==> src/rtl/lif_array_scheduler_if.sv <==
// ---------------------------------------------------------------------------
// lif_array_scheduler_if
// Groups the tile-facing signals of the LIF array scheduler into one bundle.
//   master : tile side; drives tick, current writes, threshold, spk_ready and
//            the debug read index; observes spikes, status and debug data.
//   slave  : the scheduler itself (mirror image of master).
// Signals:
//   tick, cur_we/cur_addr/cur_data, threshold      control and config inputs
//   spk_valid/spk_id/spk_ready                      spike event handshake
//   busy, done, overrun                             sweep status
//   st_rd_addr/st_rd_data                           debug membrane read port
// ---------------------------------------------------------------------------
interface lif_array_scheduler_if #(
   parameter int ID_W   = 2,
   parameter int DATA_W = 8
);
   logic              tick;
   logic              cur_we;
   logic [ID_W-1:0]   cur_addr;
   logic [DATA_W-1:0] cur_data;
   logic [DATA_W-1:0] threshold;
   logic              spk_valid;
   logic [ID_W-1:0]   spk_id;
   logic              spk_ready;
   logic              busy;
   logic              done;
   logic              overrun;
   logic [ID_W-1:0]   st_rd_addr;
   logic [DATA_W-1:0] st_rd_data;

   modport master (
      output tick, cur_we, cur_addr, cur_data, threshold, spk_ready, st_rd_addr,
      input  spk_valid, spk_id, busy, done, overrun, st_rd_data
   );

   modport slave (
      input  tick, cur_we, cur_addr, cur_data, threshold, spk_ready, st_rd_addr,
      output spk_valid, spk_id, busy, done, overrun, st_rd_data
   );
endinterface

==> src/rtl/lif_array_scheduler.sv <==
// ---------------------------------------------------------------------------
// lif_array_scheduler
// Shares one leaky-integrate-and-fire update datapath across NUM_NEURONS
// virtual neurons. A tick starts a sweep that updates one neuron per cycle in
// index order; a neuron that reaches the threshold is reset to zero and its
// index is offered on the spike handshake before the sweep continues.
// Ports:
//   clk    rising-edge clock
//   rst_n  asynchronous active-low reset (clears all state and current regs)
//   bus    lif_array_scheduler_if.slave: tick, current write port, threshold,
//          spike valid/id/ready, busy/done/overrun status, debug state read
// ---------------------------------------------------------------------------
module lif_array_scheduler #(
   parameter int NUM_NEURONS = 4,
   parameter int ID_W        = 2,
   parameter int DATA_W      = 8,
   parameter int LEAK_SHIFT  = 1
) (
   input  logic                    clk,
   input  logic                    rst_n,
   lif_array_scheduler_if.slave    bus
);

   typedef enum logic [1:0] {
      IDLE  = 2'd0,
      SWEEP = 2'd1,
      EMIT  = 2'd2,
      DONE  = 2'd3
   } state_t;

   state_t            state_q, state_d;
   logic [ID_W-1:0]   idx_q, idx_d;
   logic [DATA_W-1:0] mem_q [NUM_NEURONS];
   logic [DATA_W-1:0] cur_q [NUM_NEURONS];
   logic              overrun_q;

   logic [DATA_W-1:0] v_leak;
   logic [DATA_W:0]   v_sum;
   logic [DATA_W-1:0] v_sat;
   logic              fire;
   logic              last;
   logic              upd_en;
   logic [DATA_W-1:0] upd_val;

   // Shared update datapath for the neuron under the index. The sum carries
   // one extra bit so an overflow can be clamped to all-ones.
   always_comb begin
      v_leak = mem_q[idx_q] >> LEAK_SHIFT;
      v_sum  = {1'b0, v_leak} + {1'b0, cur_q[idx_q]};
      v_sat  = v_sum[DATA_W] ? {DATA_W{1'b1}} : v_sum[DATA_W-1:0];
      fire   = (v_sat >= bus.threshold);
      last   = (idx_q == ID_W'(NUM_NEURONS - 1));
   end

   // Next-state logic. A neuron is written back only in SWEEP; EMIT stalls
   // the sweep with the index parked on the spiking neuron so spk_id is
   // simply the index register.
   always_comb begin
      state_d = state_q;
      idx_d   = idx_q;
      upd_en  = 1'b0;
      upd_val = v_sat;
      case (state_q)
         IDLE: begin
            if (bus.tick) begin
               idx_d   = '0;
               state_d = SWEEP;
            end
         end
         SWEEP: begin
            upd_en = 1'b1;
            if (fire) begin
               upd_val = '0;
               state_d = EMIT;
            end else if (last) begin
               state_d = DONE;
            end else begin
               idx_d = idx_q + ID_W'(1);
            end
         end
         EMIT: begin
            if (bus.spk_ready) begin
               if (last) begin
                  state_d = DONE;
               end else begin
                  idx_d   = idx_q + ID_W'(1);
                  state_d = SWEEP;
               end
            end
         end
         DONE: begin
            state_d = IDLE;
         end
         default: begin
            state_d = IDLE;
         end
      endcase
   end

   // State, membrane and current registers. Current writes land at the edge,
   // so an update in the same cycle still sees the previous current value.
   always_ff @(posedge clk or negedge rst_n) begin
      if (!rst_n) begin
         state_q   <= IDLE;
         idx_q     <= '0;
         overrun_q <= 1'b0;
         for (int i = 0; i < NUM_NEURONS; i++) begin
            mem_q[i] <= '0;
            cur_q[i] <= '0;
         end
      end else begin
         state_q <= state_d;
         idx_q   <= idx_d;
         if (upd_en) begin
            mem_q[idx_q] <= upd_val;
         end
         if (bus.cur_we) begin
            cur_q[bus.cur_addr] <= bus.cur_data;
         end
         if (bus.tick && (state_q != IDLE)) begin
            overrun_q <= 1'b1;
         end
      end
   end

   assign bus.spk_valid  = (state_q == EMIT);
   assign bus.spk_id     = idx_q;
   assign bus.busy       = (state_q != IDLE);
   assign bus.done       = (state_q == DONE);
   assign bus.overrun    = overrun_q;
   assign bus.st_rd_data = mem_q[bus.st_rd_addr];

endmodule

==> src/flat_wrapper.sv <==
// flat-port wrapper written by rule: the top's interface ports become plain ports
module lif_array_scheduler_flat 
#(
   parameter int NUM_NEURONS = 4,
   parameter int ID_W        = 2,
   parameter int DATA_W      = 8,
   parameter int LEAK_SHIFT  = 1
)
  (clk, rst_n, bus_tick, bus_cur_we, bus_cur_addr, bus_cur_data, bus_threshold, bus_spk_ready, bus_st_rd_addr, bus_spk_valid, bus_spk_id, bus_busy, bus_done, bus_overrun, bus_st_rd_data);
  lif_array_scheduler_if #(.ID_W(ID_W), .DATA_W(DATA_W)) bus_i ();
  input  logic clk;
  input  logic rst_n;
  input wire logic [$bits(bus_i.tick)-1:0] bus_tick;
  input wire logic [$bits(bus_i.cur_we)-1:0] bus_cur_we;
  input wire logic [$bits(bus_i.cur_addr)-1:0] bus_cur_addr;
  input wire logic [$bits(bus_i.cur_data)-1:0] bus_cur_data;
  input wire logic [$bits(bus_i.threshold)-1:0] bus_threshold;
  input wire logic [$bits(bus_i.spk_ready)-1:0] bus_spk_ready;
  input wire logic [$bits(bus_i.st_rd_addr)-1:0] bus_st_rd_addr;
  output wire logic [$bits(bus_i.spk_valid)-1:0] bus_spk_valid;
  output wire logic [$bits(bus_i.spk_id)-1:0] bus_spk_id;
  output wire logic [$bits(bus_i.busy)-1:0] bus_busy;
  output wire logic [$bits(bus_i.done)-1:0] bus_done;
  output wire logic [$bits(bus_i.overrun)-1:0] bus_overrun;
  output wire logic [$bits(bus_i.st_rd_data)-1:0] bus_st_rd_data;
  assign bus_i.tick = bus_tick;
  assign bus_i.cur_we = bus_cur_we;
  assign bus_i.cur_addr = bus_cur_addr;
  assign bus_i.cur_data = bus_cur_data;
  assign bus_i.threshold = bus_threshold;
  assign bus_i.spk_ready = bus_spk_ready;
  assign bus_i.st_rd_addr = bus_st_rd_addr;
  assign bus_spk_valid = bus_i.spk_valid;
  assign bus_spk_id = bus_i.spk_id;
  assign bus_busy = bus_i.busy;
  assign bus_done = bus_i.done;
  assign bus_overrun = bus_i.overrun;
  assign bus_st_rd_data = bus_i.st_rd_data;
  lif_array_scheduler #(.NUM_NEURONS(NUM_NEURONS), .ID_W(ID_W), .DATA_W(DATA_W), .LEAK_SHIFT(LEAK_SHIFT)) u_core (.clk(clk), .rst_n(rst_n), .bus(bus_i));
endmodule
==> config.mk <==
export PLATFORM = ihp-sg13g2
export DESIGN_NAME = lif_array_scheduler_flat
export DESIGN_NICKNAME = d
export VERILOG_FILES = /design/src/rtl/lif_array_scheduler_if.sv /design/src/rtl/lif_array_scheduler.sv /design/src/flat_wrapper.sv
export SDC_FILE = /design/constraint.sdc
export NUM_CORES = 1
export LEC_CHECK = 0
export ABC_AREA = 1
export ABC_CLOCK_PERIOD_IN_PS = 2800
export BUFFER_PORTS_ARGS = -buffer_cell sg13g2_buf_4
export CAP_MARGIN = 10
export CORE_MARGIN = 20
export CORE_UTILIZATION = 30
export DETAILED_ROUTE_END_ITERATION = 10
export PLACE_DENSITY_LB_ADDON = 0.25
export SYNTH_ARGS = -nofsm -noshare
export SYNTH_HDL_FRONTEND = slang
export SYNTH_SLANG_ARGS = --single-unit
==> constraint.sdc <==
create_clock -name clk -period 2.8 [get_ports clk]
set_clock_uncertainty 0.1 [all_clocks]
set_input_delay 0 -clock clk [delete_from_list [all_inputs] [get_ports clk]]
set_output_delay 0 -clock clk [all_outputs]
set_load 0.005 [all_outputs]
==> run summary, run 1 <==
Outcome - complete, but fails checks
Violated checks - fanout limit
Routability cong. - 0.494
Min Tclk post-route - 2.60 ns
Top cells by area, synth - dfrbpq_1 (47%), nand2_1 (17%), nand3_1 (6.7%)
DR vias - 3,636
Overall Global Routing Usage - 5.81%
First-pass GRT wire length - 24,400 um
DRT Metal2 WL - 8330 um
Setup violators final - 0
Seq pwr share - 38.5%
Leakage - 947 nW
ANT cells - 0
Top-area cell type share of the netlist area - 47.3%
Final Max Tran Viols - 0
Sequential-to-total area share from yosys stat - 47.3%
Setup WS pre-CTS - -0.0816 ns
Switching pwr - 1.64 mW
Drt via density - 5.80
Max-Cap Viols - 0
Vias in the first global route - 3,761
CTS tree - done
Worst-path clk slew - 0.03 ns
Core area - 23,300 um2
Routed wire per std cell - 25.1 um
Critical path's slowest cell - dfrbpq_2
Worst Tran Pin Value - 0.245 ns
Area grow syn2layout - 25.9%
CTS max path bufs - 2
CTS root buf - buf_8
Peak VDD IR - 0.0363 V
Worst Setup Start Kind - flop
Finished Layout Cells - 627
Register area - 3380 um2
IO Count - 39
WP data arrival - 2.68 ns
Post-Syn Nets - 529
TritonCTS Buffers - 17
Pwr Density - 561 nW/um2
HPWL after DPL - 11,900 um
Post-synthesis cell area - 7140 um2
Skew-Pair Late Insertion Delay - 0.30 ns
Die X - 194 um
# DRC - 0
#FFs+latches synth - 69
PnR worst setup slack - 0.200 ns
Max-fanout violation count - 1
Die H - 194 um
Die area - 37,700 um2
GR Overflow Total - 0
Most used cell along the critical path - nand2_2
1st-iter DRT viols - 131
H-tree levels - 4
FP Rows - 40
Hold WC Path Type - input port to flop
Yosys top cell by area - dfrbpq_1
Metal4 routed WL - 317 um
Period utilisation layout - 92.9%
Post-synthesis cell type count - 25
Initial DRT Pass Iterations - 4
Relative slew slack - 90.2%
Post-Syn Instances - 504
Antenna-violating nets left - 0
CP Max Fanout - 7
Starting density of the core - 30.7%
Max incr delay on CP - 0.24 ns
Count of input and output buffers - 38
Avg Cell Area, Syn - 14.2 um2
Crit path capture type - flop
Clk pwr share - 24.5%
Switch share - 32.5%
Clk sinks - 69
Kind of critical path - flop to flop
Gate power share - 37.0%
Total wire length - 15,700 um
Share of cells above drive strength 1 - 16.4%
Tapcells inserted - 0
Largest net degree at the start of global routing - 17
Fmax - 385 MHz
Nets - 643
Internal power - 3.40 mW
Fillers - 1,503
Multi-input gate area - 3250 um2
WHS - 0.0842 ns
Number of antenna violations at the first check in global routing - 0
Wire length on Metal3 - 7030 um
Syn. warnings - 1
Fin. Hold Viols - 0
Placed Instances - 571
Crit path required time - 2.88 ns
stage by stage:
stage	total power [mW]	setup TNS [ns]	instance area (um2)	util (%)
after floorplan	3.24	0	7140	-
after global placement	3.67	0	7770	33.4
after detailed placement	3.69	-2.11	7770	33.4
after CTS	4.97	0	8880	38.1
after global routing	5.35	-0.00429	8990	38.6
final	5.04	0	8990	38.6
registers in the layout, indices dropped and copies added, names as in the netlist:
register	count
u_core.mem_q	32
u_core.bus.spk_id	2
u_core.bus.overrun	1
u_core.cur_q	32
u_core.state_q	2
final timing paths:
check | startpoint | end | slack, ns | cells after the start
setup reg to reg | u_core.bus.spk_id[1] | u_core.mem_q[22] | 0.20 | 28
setup / recovery | u_core.bus.spk_id[1] | u_core.mem_q[22] | 0.20 | 28
hold reg to reg | u_core.bus.overrun | u_core.bus.overrun | 0.19 | 1
min in group asynchronous | rst_n | u_core.cur_q[20] | 0.19 | 2
max in group asynchronous | rst_n | u_core.mem_q[29] | 1.65 | 5
hold / removal | bus_threshold[6] | u_core.state_q[0] | 0.08 | 7
layer usage:
| layer | share of wire, % | up-vias | global-route usage [%] |
|---|---|---|---|
| Metal1 | - | 1935 | - |
| Metal2 | 53 | 1630 | 14.0 |
| Metal3 | 45 | 66 | 9.66 |
| Metal4 | 2.0 | 5 | 0 |
| Metal5 | 0.31 | - | 0 |
synthesized netlist by cell type (all sizes together):
| library cell | instances |
|---|---|
| a21o | 2 |
| o21ai | 38 |
| nand2b | 2 |
| nand3 | 53 |
| xnor2 | 8 |
| and3 | 1 |
| nand2 | 192 |
| nor2b | 5 |
| nor3 | 1 |
| a22oi | 22 |
| or2 | 1 |
| dfrbpq | 69 |
| nor2 | 29 |
| a21oi | 19 |
| inv | 35 |
| buf | 23 |
| xor2 | 4 |
cell families (layout without fill, tap and decap cells):
family | Yosys count | count (layout) | share of synthesized area (%)
XOR/XNOR | 12 | 12 | 2.44
AO/OA/AOI/OAI | 81 | 81 | 11.0
flip-flops | 69 | 69 | 47.3
buffers and inverters | 58 | 181 | 7.32
AND/OR/NAND/NOR | 284 | 284 | 31.9
power by group through the flow:
stage | Clock [mW] | Combinational (mW) | Sequential (mW)
6_report | 1.23 | 1.87 | 1.94
4_1_cts | 1.25 | 1.78 | 1.94
5_1_grt | 1.29 | 2.08 | 1.97
2_1_floorplan | 0 | 1.36 | 1.88
3_3_place_gp | 0 | 1.73 | 1.95
3_5_place_dp | 0 | 1.74 | 1.95
cells in the final DEF, fill, tap and decap left out:
cell,Yosys,final
dlygate4sd3_1,0,17
and3_1,1,1
nand2_2,23,23
a22oi_1,22,22
buf_16,0,16
dfrbpq_2,0,2
a21oi_1,18,18
a21o_1,2,2
or2_1,1,1
inv_1,33,44
nor3_1,1,1
buf_1,11,49
nor2_2,4,6
nand3_1,53,53
buf_2,2,10
a21oi_2,1,1
buf_8,9,3
xnor2_1,8,8
nor2b_1,5,5
nand2b_1,2,2
nand2_1,169,169
buf_4,1,40
xor2_1,4,4
inv_4,1,2
nor2_1,25,23
o21ai_1,38,38
dfrbpq_1,69,67
critical path: cells and delay by family, from the launching register on:
kind	cells	cell delay, ns
XOR/XNOR	1	0.19
buffers and inverters	5	0.61
flip-flops	1	0.24
AND/OR/NAND/NOR	22	1.36
repair_timing:
| action | 4_1_cts | 5_1_grt |
|---|---|---|
| hold buffers | 17 | 0 |
| pin swaps | 0 | 5 |
| endpoints found under the hold margin | 38 | 0 |
| gates resized for setup | 0 | 12 |
| setup buffers | 2 | 9 |
| endpoints found under the setup margin | 32 | 36 |
area by class of cell:
type | instances | area share [%]
Clock inverter | 11 | 0.666
Multi-Input combinational cell | 377 | 36.1
Sequential cell | 69 | 37.6
Clock buffer | 17 | 8.33
Inverter | 35 | 2.24
Timing Repair Buffer | 118 | 15.0
Note: power is estimated with default switching activity, not from simulation.
==> run 2: changes to the inputs <==
CELL_PAD_IN_SITES_DETAIL_PLACEMENT = 1   (was unset)
CELL_PAD_IN_SITES_GLOBAL_PLACEMENT = 1   (was unset)
==> run 2 against run 1 <==
The flow still finishes with violations (fanout limit). Sequential power about the same. Final area increased by 1.4%. Non-clock buffer count increased by 11. Count of clock-buffer cells in the layout unchanged. Critical endpoint is now u_core.mem_q[18]. Highest routed layer is now Metal4.
==> run summary, run 2 (synthesis results as in run 1) <==
Outcome - complete, but fails checks (unchanged)
Violated checks - fanout limit (unchanged)
Relative slew slack - 90.1% (was 90.2%)
Hold WC Path Type - input port to flop (unchanged)
Core area - 23,300 um2 (unchanged)
Metal4 routed WL - 131 um (was 317 um)
Max-Cap Viols - 0 (unchanged)
Setup WS pre-CTS - -0.0740 ns (was -0.0816 ns)
Peak VDD IR - 0.00715 V (was 0.0363 V)
Final Max Tran Viols - 0 (unchanged)
ANT cells - 0 (unchanged)
CP Max Fanout - 8 (was 7)
PnR worst setup slack - 0.162 ns (was 0.200 ns)
Worst R2R Setup Slack - 0.16 ns (was 0.20 ns)
Worst Tran Pin Value - 0.248 ns (was 0.245 ns)
CTS max path bufs - 2 (unchanged)
TritonCTS Buffers - 17 (unchanged)
Area grow syn2layout - 27.7% (was 25.9%)
First-pass GRT wire length - 26,200 um (was 24,400 um)
Max-fanout violation count - 1 (unchanged)
Routability cong. - 0.486 (was 0.494)
Critical path's slowest cell - dfrbpq_2 (unchanged)
Count of input and output buffers - 38 (unchanged)
Crit path buf inv count - 3 (was 5)
Biggest regs - u_core.cur_q x32, u_core.mem_q x32 (unchanged)
Starting density of the core - 30.7% (unchanged)
Total power - 5.17 mW (was 5.04 mW)
Initial DRT Pass Iterations - 4 (unchanged)
Fillers - 1,686 (was 1,503)
1st-iter DRT viols - 138 (was 131)
Placed Instances - 573 (was 571)
Number of antenna violations at the first check in global routing - 0 (unchanged)
Clk sinks - 69 (unchanged)
Kind of critical path - flop to flop (unchanged)
Largest net degree at the start of global routing - 17 (unchanged)
Finished Layout Cells - 638 (was 627)
Drt via density - 5.87 (was 5.80)
H-tree levels - 4 (unchanged)
IO Count - 39 (unchanged)
Post-route setup TNS - 0 ns (unchanged)
Fmax - 379 MHz (was 385 MHz)
Total wire length - 16,800 um (was 15,700 um)
HPWL after DPL - 13,100 um (was 11,900 um)
Vias in the first global route - 3,980 (was 3,761)
Min Tclk post-route - 2.64 ns (was 2.60 ns)
Setup violators final - 0 (unchanged)
Pwr Density - 567 nW/um2 (was 561 nW/um2)
Worst-path clk slew - 0.03 ns (about the same)
FP Rows - 40 (unchanged)
Max layer used - Metal4 (was Metal5)
Wire length on Metal3 - 7510 um (was 7030 um)
Top delay family on crit path - simple AND/OR/NAND/NOR gates (unchanged)
CTS tree - done (unchanged)
Overall Global Routing Usage - 6.20% (was 5.81%)
CTS root buf - buf_8 (unchanged)
# DRC - 0 (unchanged)
Most used cell along the critical path - nand2_2 (unchanged)
DRT Metal2 WL - 9210 um (was 8330 um)
Share of cells above drive strength 1 - 16.6% (was 16.4%)
Die H - 194 um (unchanged)
Fin. Hold Viols - 0 (unchanged)
Worst Setup Start Kind - flop (unchanged)
DR vias - 3,746 (was 3,636)
Crit path required time - 2.87 ns (was 2.88 ns)
Leakage - 888 nW (was 947 nW)
Tapcells inserted - 0 (unchanged)
WHS - 0.0152 ns (was 0.0842 ns)
Skew-Pair Late Insertion Delay - 0.30 ns (about the same)
WP data arrival - 2.70 ns (was 2.68 ns)
Period utilisation layout - 94.2% (was 92.9%)
Die area - 37,700 um2 (unchanged)
Antenna-violating nets left - 0 (unchanged)
Nets - 654 (was 643)
Crit path capture type - flop (unchanged)
GR Overflow Total - 0 (unchanged)
Commonest cells after routing, fill and taps aside - nand2_1 (168), dfrbpq_1 (67), buf_1 (56) (was nand2_1 (169), dfrbpq_1 (67), nand3_1 (53))
Die X - 194 um (unchanged)
Most common cell after layout, fill and taps aside - nand2_1 (unchanged)
Routed wire per std cell - 26.4 um (was 25.1 um)
Max incr delay on CP - 0.22 ns (was 0.24 ns)
==> run 2: timing repair <==
action	in CTS	in global routing
gates cloned	0	0
pin swaps	2	6
endpoints found under the hold margin	42	0
endpoints found under the setup margin	32	35
gates resized for setup	3	15
setup buffers	5	12
hold buffers	20	0
==> run 2: worst paths after layout <==
check | startpoint | to | cells after the start
worst max-delay path | u_core.bus.spk_id[0] | u_core.mem_q[18] | 31
worst min-delay path | bus_threshold[7] | u_core.state_q[0] | 5
worst max register to register | u_core.bus.spk_id[0] | u_core.mem_q[18] | 31
min in group asynchronous | rst_n | u_core.bus.overrun | 2
max in group asynchronous | rst_n | u_core.cur_q[5] | 6
worst min register to register | u_core.bus.overrun | u_core.bus.overrun | 1
==> run 2: metal layers <==
| metal | global-route usage, % | vias up |
|---|---|---|
| Metal4 | 0 | 0 |
| Metal1 | - | 1956 |
| Metal3 | 10.1 | 29 |
| Metal5 | 0 | - |
| Metal2 | 15.2 | 1761 |
==> run 2: final cells by class <==
class                      count  area [um2]  area share [%]
timing repair buffer         129        1480            16.2
clock inverter                11        59.9           0.657
multi-input combinational    377        3250            35.6
sequential                    69        3380            37.1
clock buffer                  17         749            8.22
inverter                      35         200            2.19
==> run 2: worst reg2reg max path, delay by kind of cell (launching register included) <==
kind / cells / stage delay [ns]
simple gates: 26 / 1.61
buf+inv: 3 / 0.36
compound gates: 2 / 0.23
flops: 1 / 0.22
==> run 2: metrics by stage <==
step | utilization (%) | cell area (um2)
final | 39.1 | 9120
after global routing | 39.1 | 9120
after CTS | 38.5 | 8970
after detailed placement | 33.4 | 7780
after global placement | 33.4 | 7780
after floorplan | - | 7140
==> run 2: power breakdown <==
group | switching, mW | internal (mW)
clock network | 0.364 | 0.866
logic | 1.18 | 0.803
registers | 0.179 | 1.78
total | 1.73 | 3.44
==> run 3: changes to the inputs <==
ABC_AREA = unset   (was 1)
SETUP_SLACK_MARGIN = 0.02   (was unset)
SKIP_CTS_REPAIR_TIMING = 1   (was unset)
==> run 3 against run 2 <==
The run still ends with fanout limit unresolved. Synthesized cell count fell by 17%. Utilization fell by 2.3 points. Worst setup slack improved by 0.062 ns. Via count fell by 12%. Worst hold slack improved by 0.053 ns. Sequential cell count did not move. Non-clock buffer count fell by 43. First-iteration DRC count rose by 2.2%. Final area rose by 0.56%. Fmax rose by 2.4%. Global-route usage fell by 0.42 points. Area after synthesis rose by 9.1%.
==> run summary, run 3 <==
Top cells by area, synth - dfrbpq_1 (43%), mux4_1 (12%), mux2_1 (8.6%) (was dfrbpq_1 (47%), nand2_1 (17%), nand3_1 (6.7%))
Area grow syn2layout - 17.7% (was 27.7%)
H-tree levels - 4 (unchanged)
Final Max Tran Viols - 0 (unchanged)
Most common cell after layout, fill and taps aside - nand2_1 (unchanged)
Proportion of synthesized area in mux cells - 20.4% (was 0%)
CTS root buf - buf_8 (unchanged)
Simple-gate area share of the yosys netlist - 16.7% (was 31.9%)
Routed wire per std cell - 33.2 um (was 26.4 um)
DR vias - 3,306 (was 3,746)
Max-Cap Viols - 0 (unchanged)
Vias in the first global route - 3,524 (was 3,980)
Top-area cell type share of the netlist area - 43.4% (was 47.3%)
Crit path from - u_core.bus.spk_id[1] (was u_core.bus.spk_id[0])
WP data arrival - 2.65 ns (was 2.70 ns)
Die area - 40,500 um2 (was 37,700 um2)
GR Overflow Total - 0 (unchanged)
Avg Cell Area, Syn - 18.6 um2 (was 14.2 um2)
Setup violators final - 0 (unchanged)
Hold WC Path Type - input port to flop (unchanged)
Worst-path clk slew - 0.03 ns (about the same)
CTS tree - done (unchanged)
Fillers - 1,683 (was 1,686)
Clk sinks - 69 (unchanged)
CP Max Fanout - 8 (unchanged)
Initial DRT Pass Iterations - 4 (unchanged)
Grt Metal3 use - 9.24% (was 10.1%)
Metal4 Track Usage GR - 0% (unchanged)
RR Endpoint - u_core.mem_q[11] (was u_core.mem_q[18])
Max-fanout violation count - 1 (unchanged)
Post-route setup TNS - 0 ns (unchanged)
Yosys top cell by area - dfrbpq_1 (unchanged)
Worst Setup Start Kind - flop (unchanged)
Min Tclk post-route - 2.58 ns (was 2.64 ns)
Tapcells inserted - 0 (unchanged)
Global routing's busiest layer - Metal2 (unchanged)
Overall Global Routing Usage - 5.78% (was 6.20%)
Core area - 24,900 um2 (was 23,300 um2)
HPWL after DPL - 13,000 um (was 13,100 um)
Count of input and output buffers - 38 (unchanged)
Sequential-to-total area share from yosys stat - 43.4% (was 47.3%)
TritonCTS Buffers - 17 (unchanged)
Finished Layout Cells - 506 (was 638)
First-pass GRT wire length - 25,600 um (was 26,200 um)
IO Count - 39 (unchanged)
Routability cong. - 0.496 (was 0.486)
Starting density of the core - 31.3% (was 30.7%)
Unrepaired setup endpoints after global routing - no
Relative slew slack - 63.2% (was 90.1%)
Crit path capture type - flop (unchanged)
Die X - 201 um (was 194 um)
Compound-Gate Fraction of Synth Area - 9.81% (was 11.0%)
Most frequent cell after synthesis - nand2_1 (unchanged)
Post-Syn Nets - 444 (was 529)
Top_reg_cell synth - dfrbpq_1 (unchanged)
Commonest cells after routing, fill and taps aside - nand2_1 (84), dfrbpq_1 (68), o21ai_1 (43) (was nand2_1 (168), dfrbpq_1 (67), buf_1 (56))
Fin. Hold Viols - 0 (unchanged)
Kind of critical path - flop to flop (unchanged)
Drt via density - 6.53 (was 5.87)
#FFs+latches synth - 69 (unchanged)
Biggest regs - u_core.cur_q x32, u_core.mem_q x32 (unchanged)
CP endpoint - u_core.mem_q[11] (was u_core.mem_q[18])
GR Layer Usage Metal2 - 14.4% (was 15.2%)
FP Rows - 41 (was 40)
Fmax - 388 MHz (was 379 MHz)
Number of antenna violations at the first check in global routing - 0 (unchanged)
1st-iter DRT viols - 141 (was 138)
Reg2reg start - u_core.bus.spk_id[1] (was u_core.bus.spk_id[0])
Syn. warnings - 1 (unchanged)
Die H - 201 um (was 194 um)
Period utilisation layout - 92.0% (was 94.2%)
Main combinational cell family by area after synthesis - multiplexers (was simple AND/OR/NAND/NOR gates)
Post-synthesis cell area - 7790 um2 (was 7140 um2)
Post-Syn Instances - 419 (was 504)
ANT cells - 0 (unchanged)
Xor and xnor area share after synthesis - 2.42% (was 2.44%)
Skew-Pair Late Insertion Delay - 0.30 ns (about the same)
Worst R2R Setup Slack - 0.22 ns (was 0.16 ns)
Outcome - complete, but fails checks (unchanged)
Post-synth top cells - nand2_1 (84), dfrbpq_1 (69), o21ai_1 (43) (was nand2_1 (169), dfrbpq_1 (69), nand3_1 (53))
# DRC - 0 (unchanged)
Worst Tran Pin Value - 0.922 ns (was 0.248 ns)
Largest net degree at the start of global routing - 17 (unchanged)
Reg2Reg Depth - 14 (was 31)
Placed Instances - 461 (was 573)
Violated checks - fanout limit (unchanged)
Crit path required time - 2.87 ns (about the same)
CTS max path bufs - 2 (unchanged)
Total wire length - 16,800 um (about the same)
Antenna-violating nets left - 0 (unchanged)
Share of cells above drive strength 1 - 13.6% (was 16.6%)
Nets - 522 (was 654)
Post-synthesis cell type count - 32 (was 25)
==> run 3: cell types whose count changed after synthesis, sizes merged, moves of 13 or more <==
cell   delta
a22oi    -19
inv      -17
mux2     +37
mux4     +24
nand2   -108
nand3    -42
nor2     -13
==> run 3: final cells by class <==
| type | instances | area, um2 | area share, % |
|---|---|---|---|
| clock inverter | 11 | 59.9 | 0.653 |
| multi-input combinational | 305 | 3840 | 41.9 |
| inverter | 18 | 98.0 | 1.07 |
| clock buffer | 17 | 749 | 8.17 |
| timing repair buffer | 86 | 1040 | 11.3 |
| sequential | 69 | 3380 | 36.9 |
==> run 3: how the worst min path moves through the flow <==
stage | start | end | slack (ns) | depth (start not counted)
2_1_floorplan | rst_n | u_core.bus.overrun | -0.003 | 0
3_3_place_gp | rst_n | u_core.cur_q[2] | 0.09 | 1
3_5_place_dp | rst_n | u_core.cur_q[2] | 0.1 | 1
4_1_cts | rst_n | u_core.cur_q[2] | -0.22 | 1
5_1_grt | bus_cur_addr[1] | u_core.cur_q[16] | 0.07 | 3
6_report | bus_cur_addr[0] | u_core.cur_q[29] | 0.07 | 3
==> run 3: cells by family after synthesis <==
group                     after synthesis
buffers and inverters                  45
AOI/OAI and AO/OA                      75
and+or+nand+nor                       156
xor gates and xnor gates               13
muxes                                  61
DFF                                    69
==> run 3: worst max-delay path, cell delays in order, from the launching register on <==
cell	delay, ns
dfrbpq_1	0.22
buf_2	0.20
mux4_1	0.34
xor2_1	0.12
buf_1	0.16
buf_1	0.13
or3_1	0.10
nand4_1	0.12
a21oi_1	0.10
a221oi_1	0.08
buf_2	0.11
o21ai_1	0.15
and3_2	0.24
buf_1	0.19
o21ai_1	0.09
==> run 3: metal layers <==
metal | vias to the layer above | wire length, um | share of wire (%)
Metal2 | 1559 | 9110 | 54
Metal1 | 1724 | - | -
Metal5 | - | 0 | 0
Metal4 | 0 | 146 | 0.87
Metal3 | 23 | 7550 | 45
==> run 3: through the flow <==
stage	utilization, %	instance area [um2]	hold slack (ns)	setup WS, ns
finish	36.8	9170	0.0680	0.224
global route	36.8	9170	0.0741	0.0204
CTS	35.8	8930	-0.216	0.0836
detailed placement	32.6	8120	0.0956	0.0862
global placement	32.6	8120	0.0944	0.136
floorplan	-	7790	-0.00299	0.538
Power of run 3 is left out: the tool's default activity adds up to more than one toggle a clock period on the data nets, which glitch-free logic cannot reach.
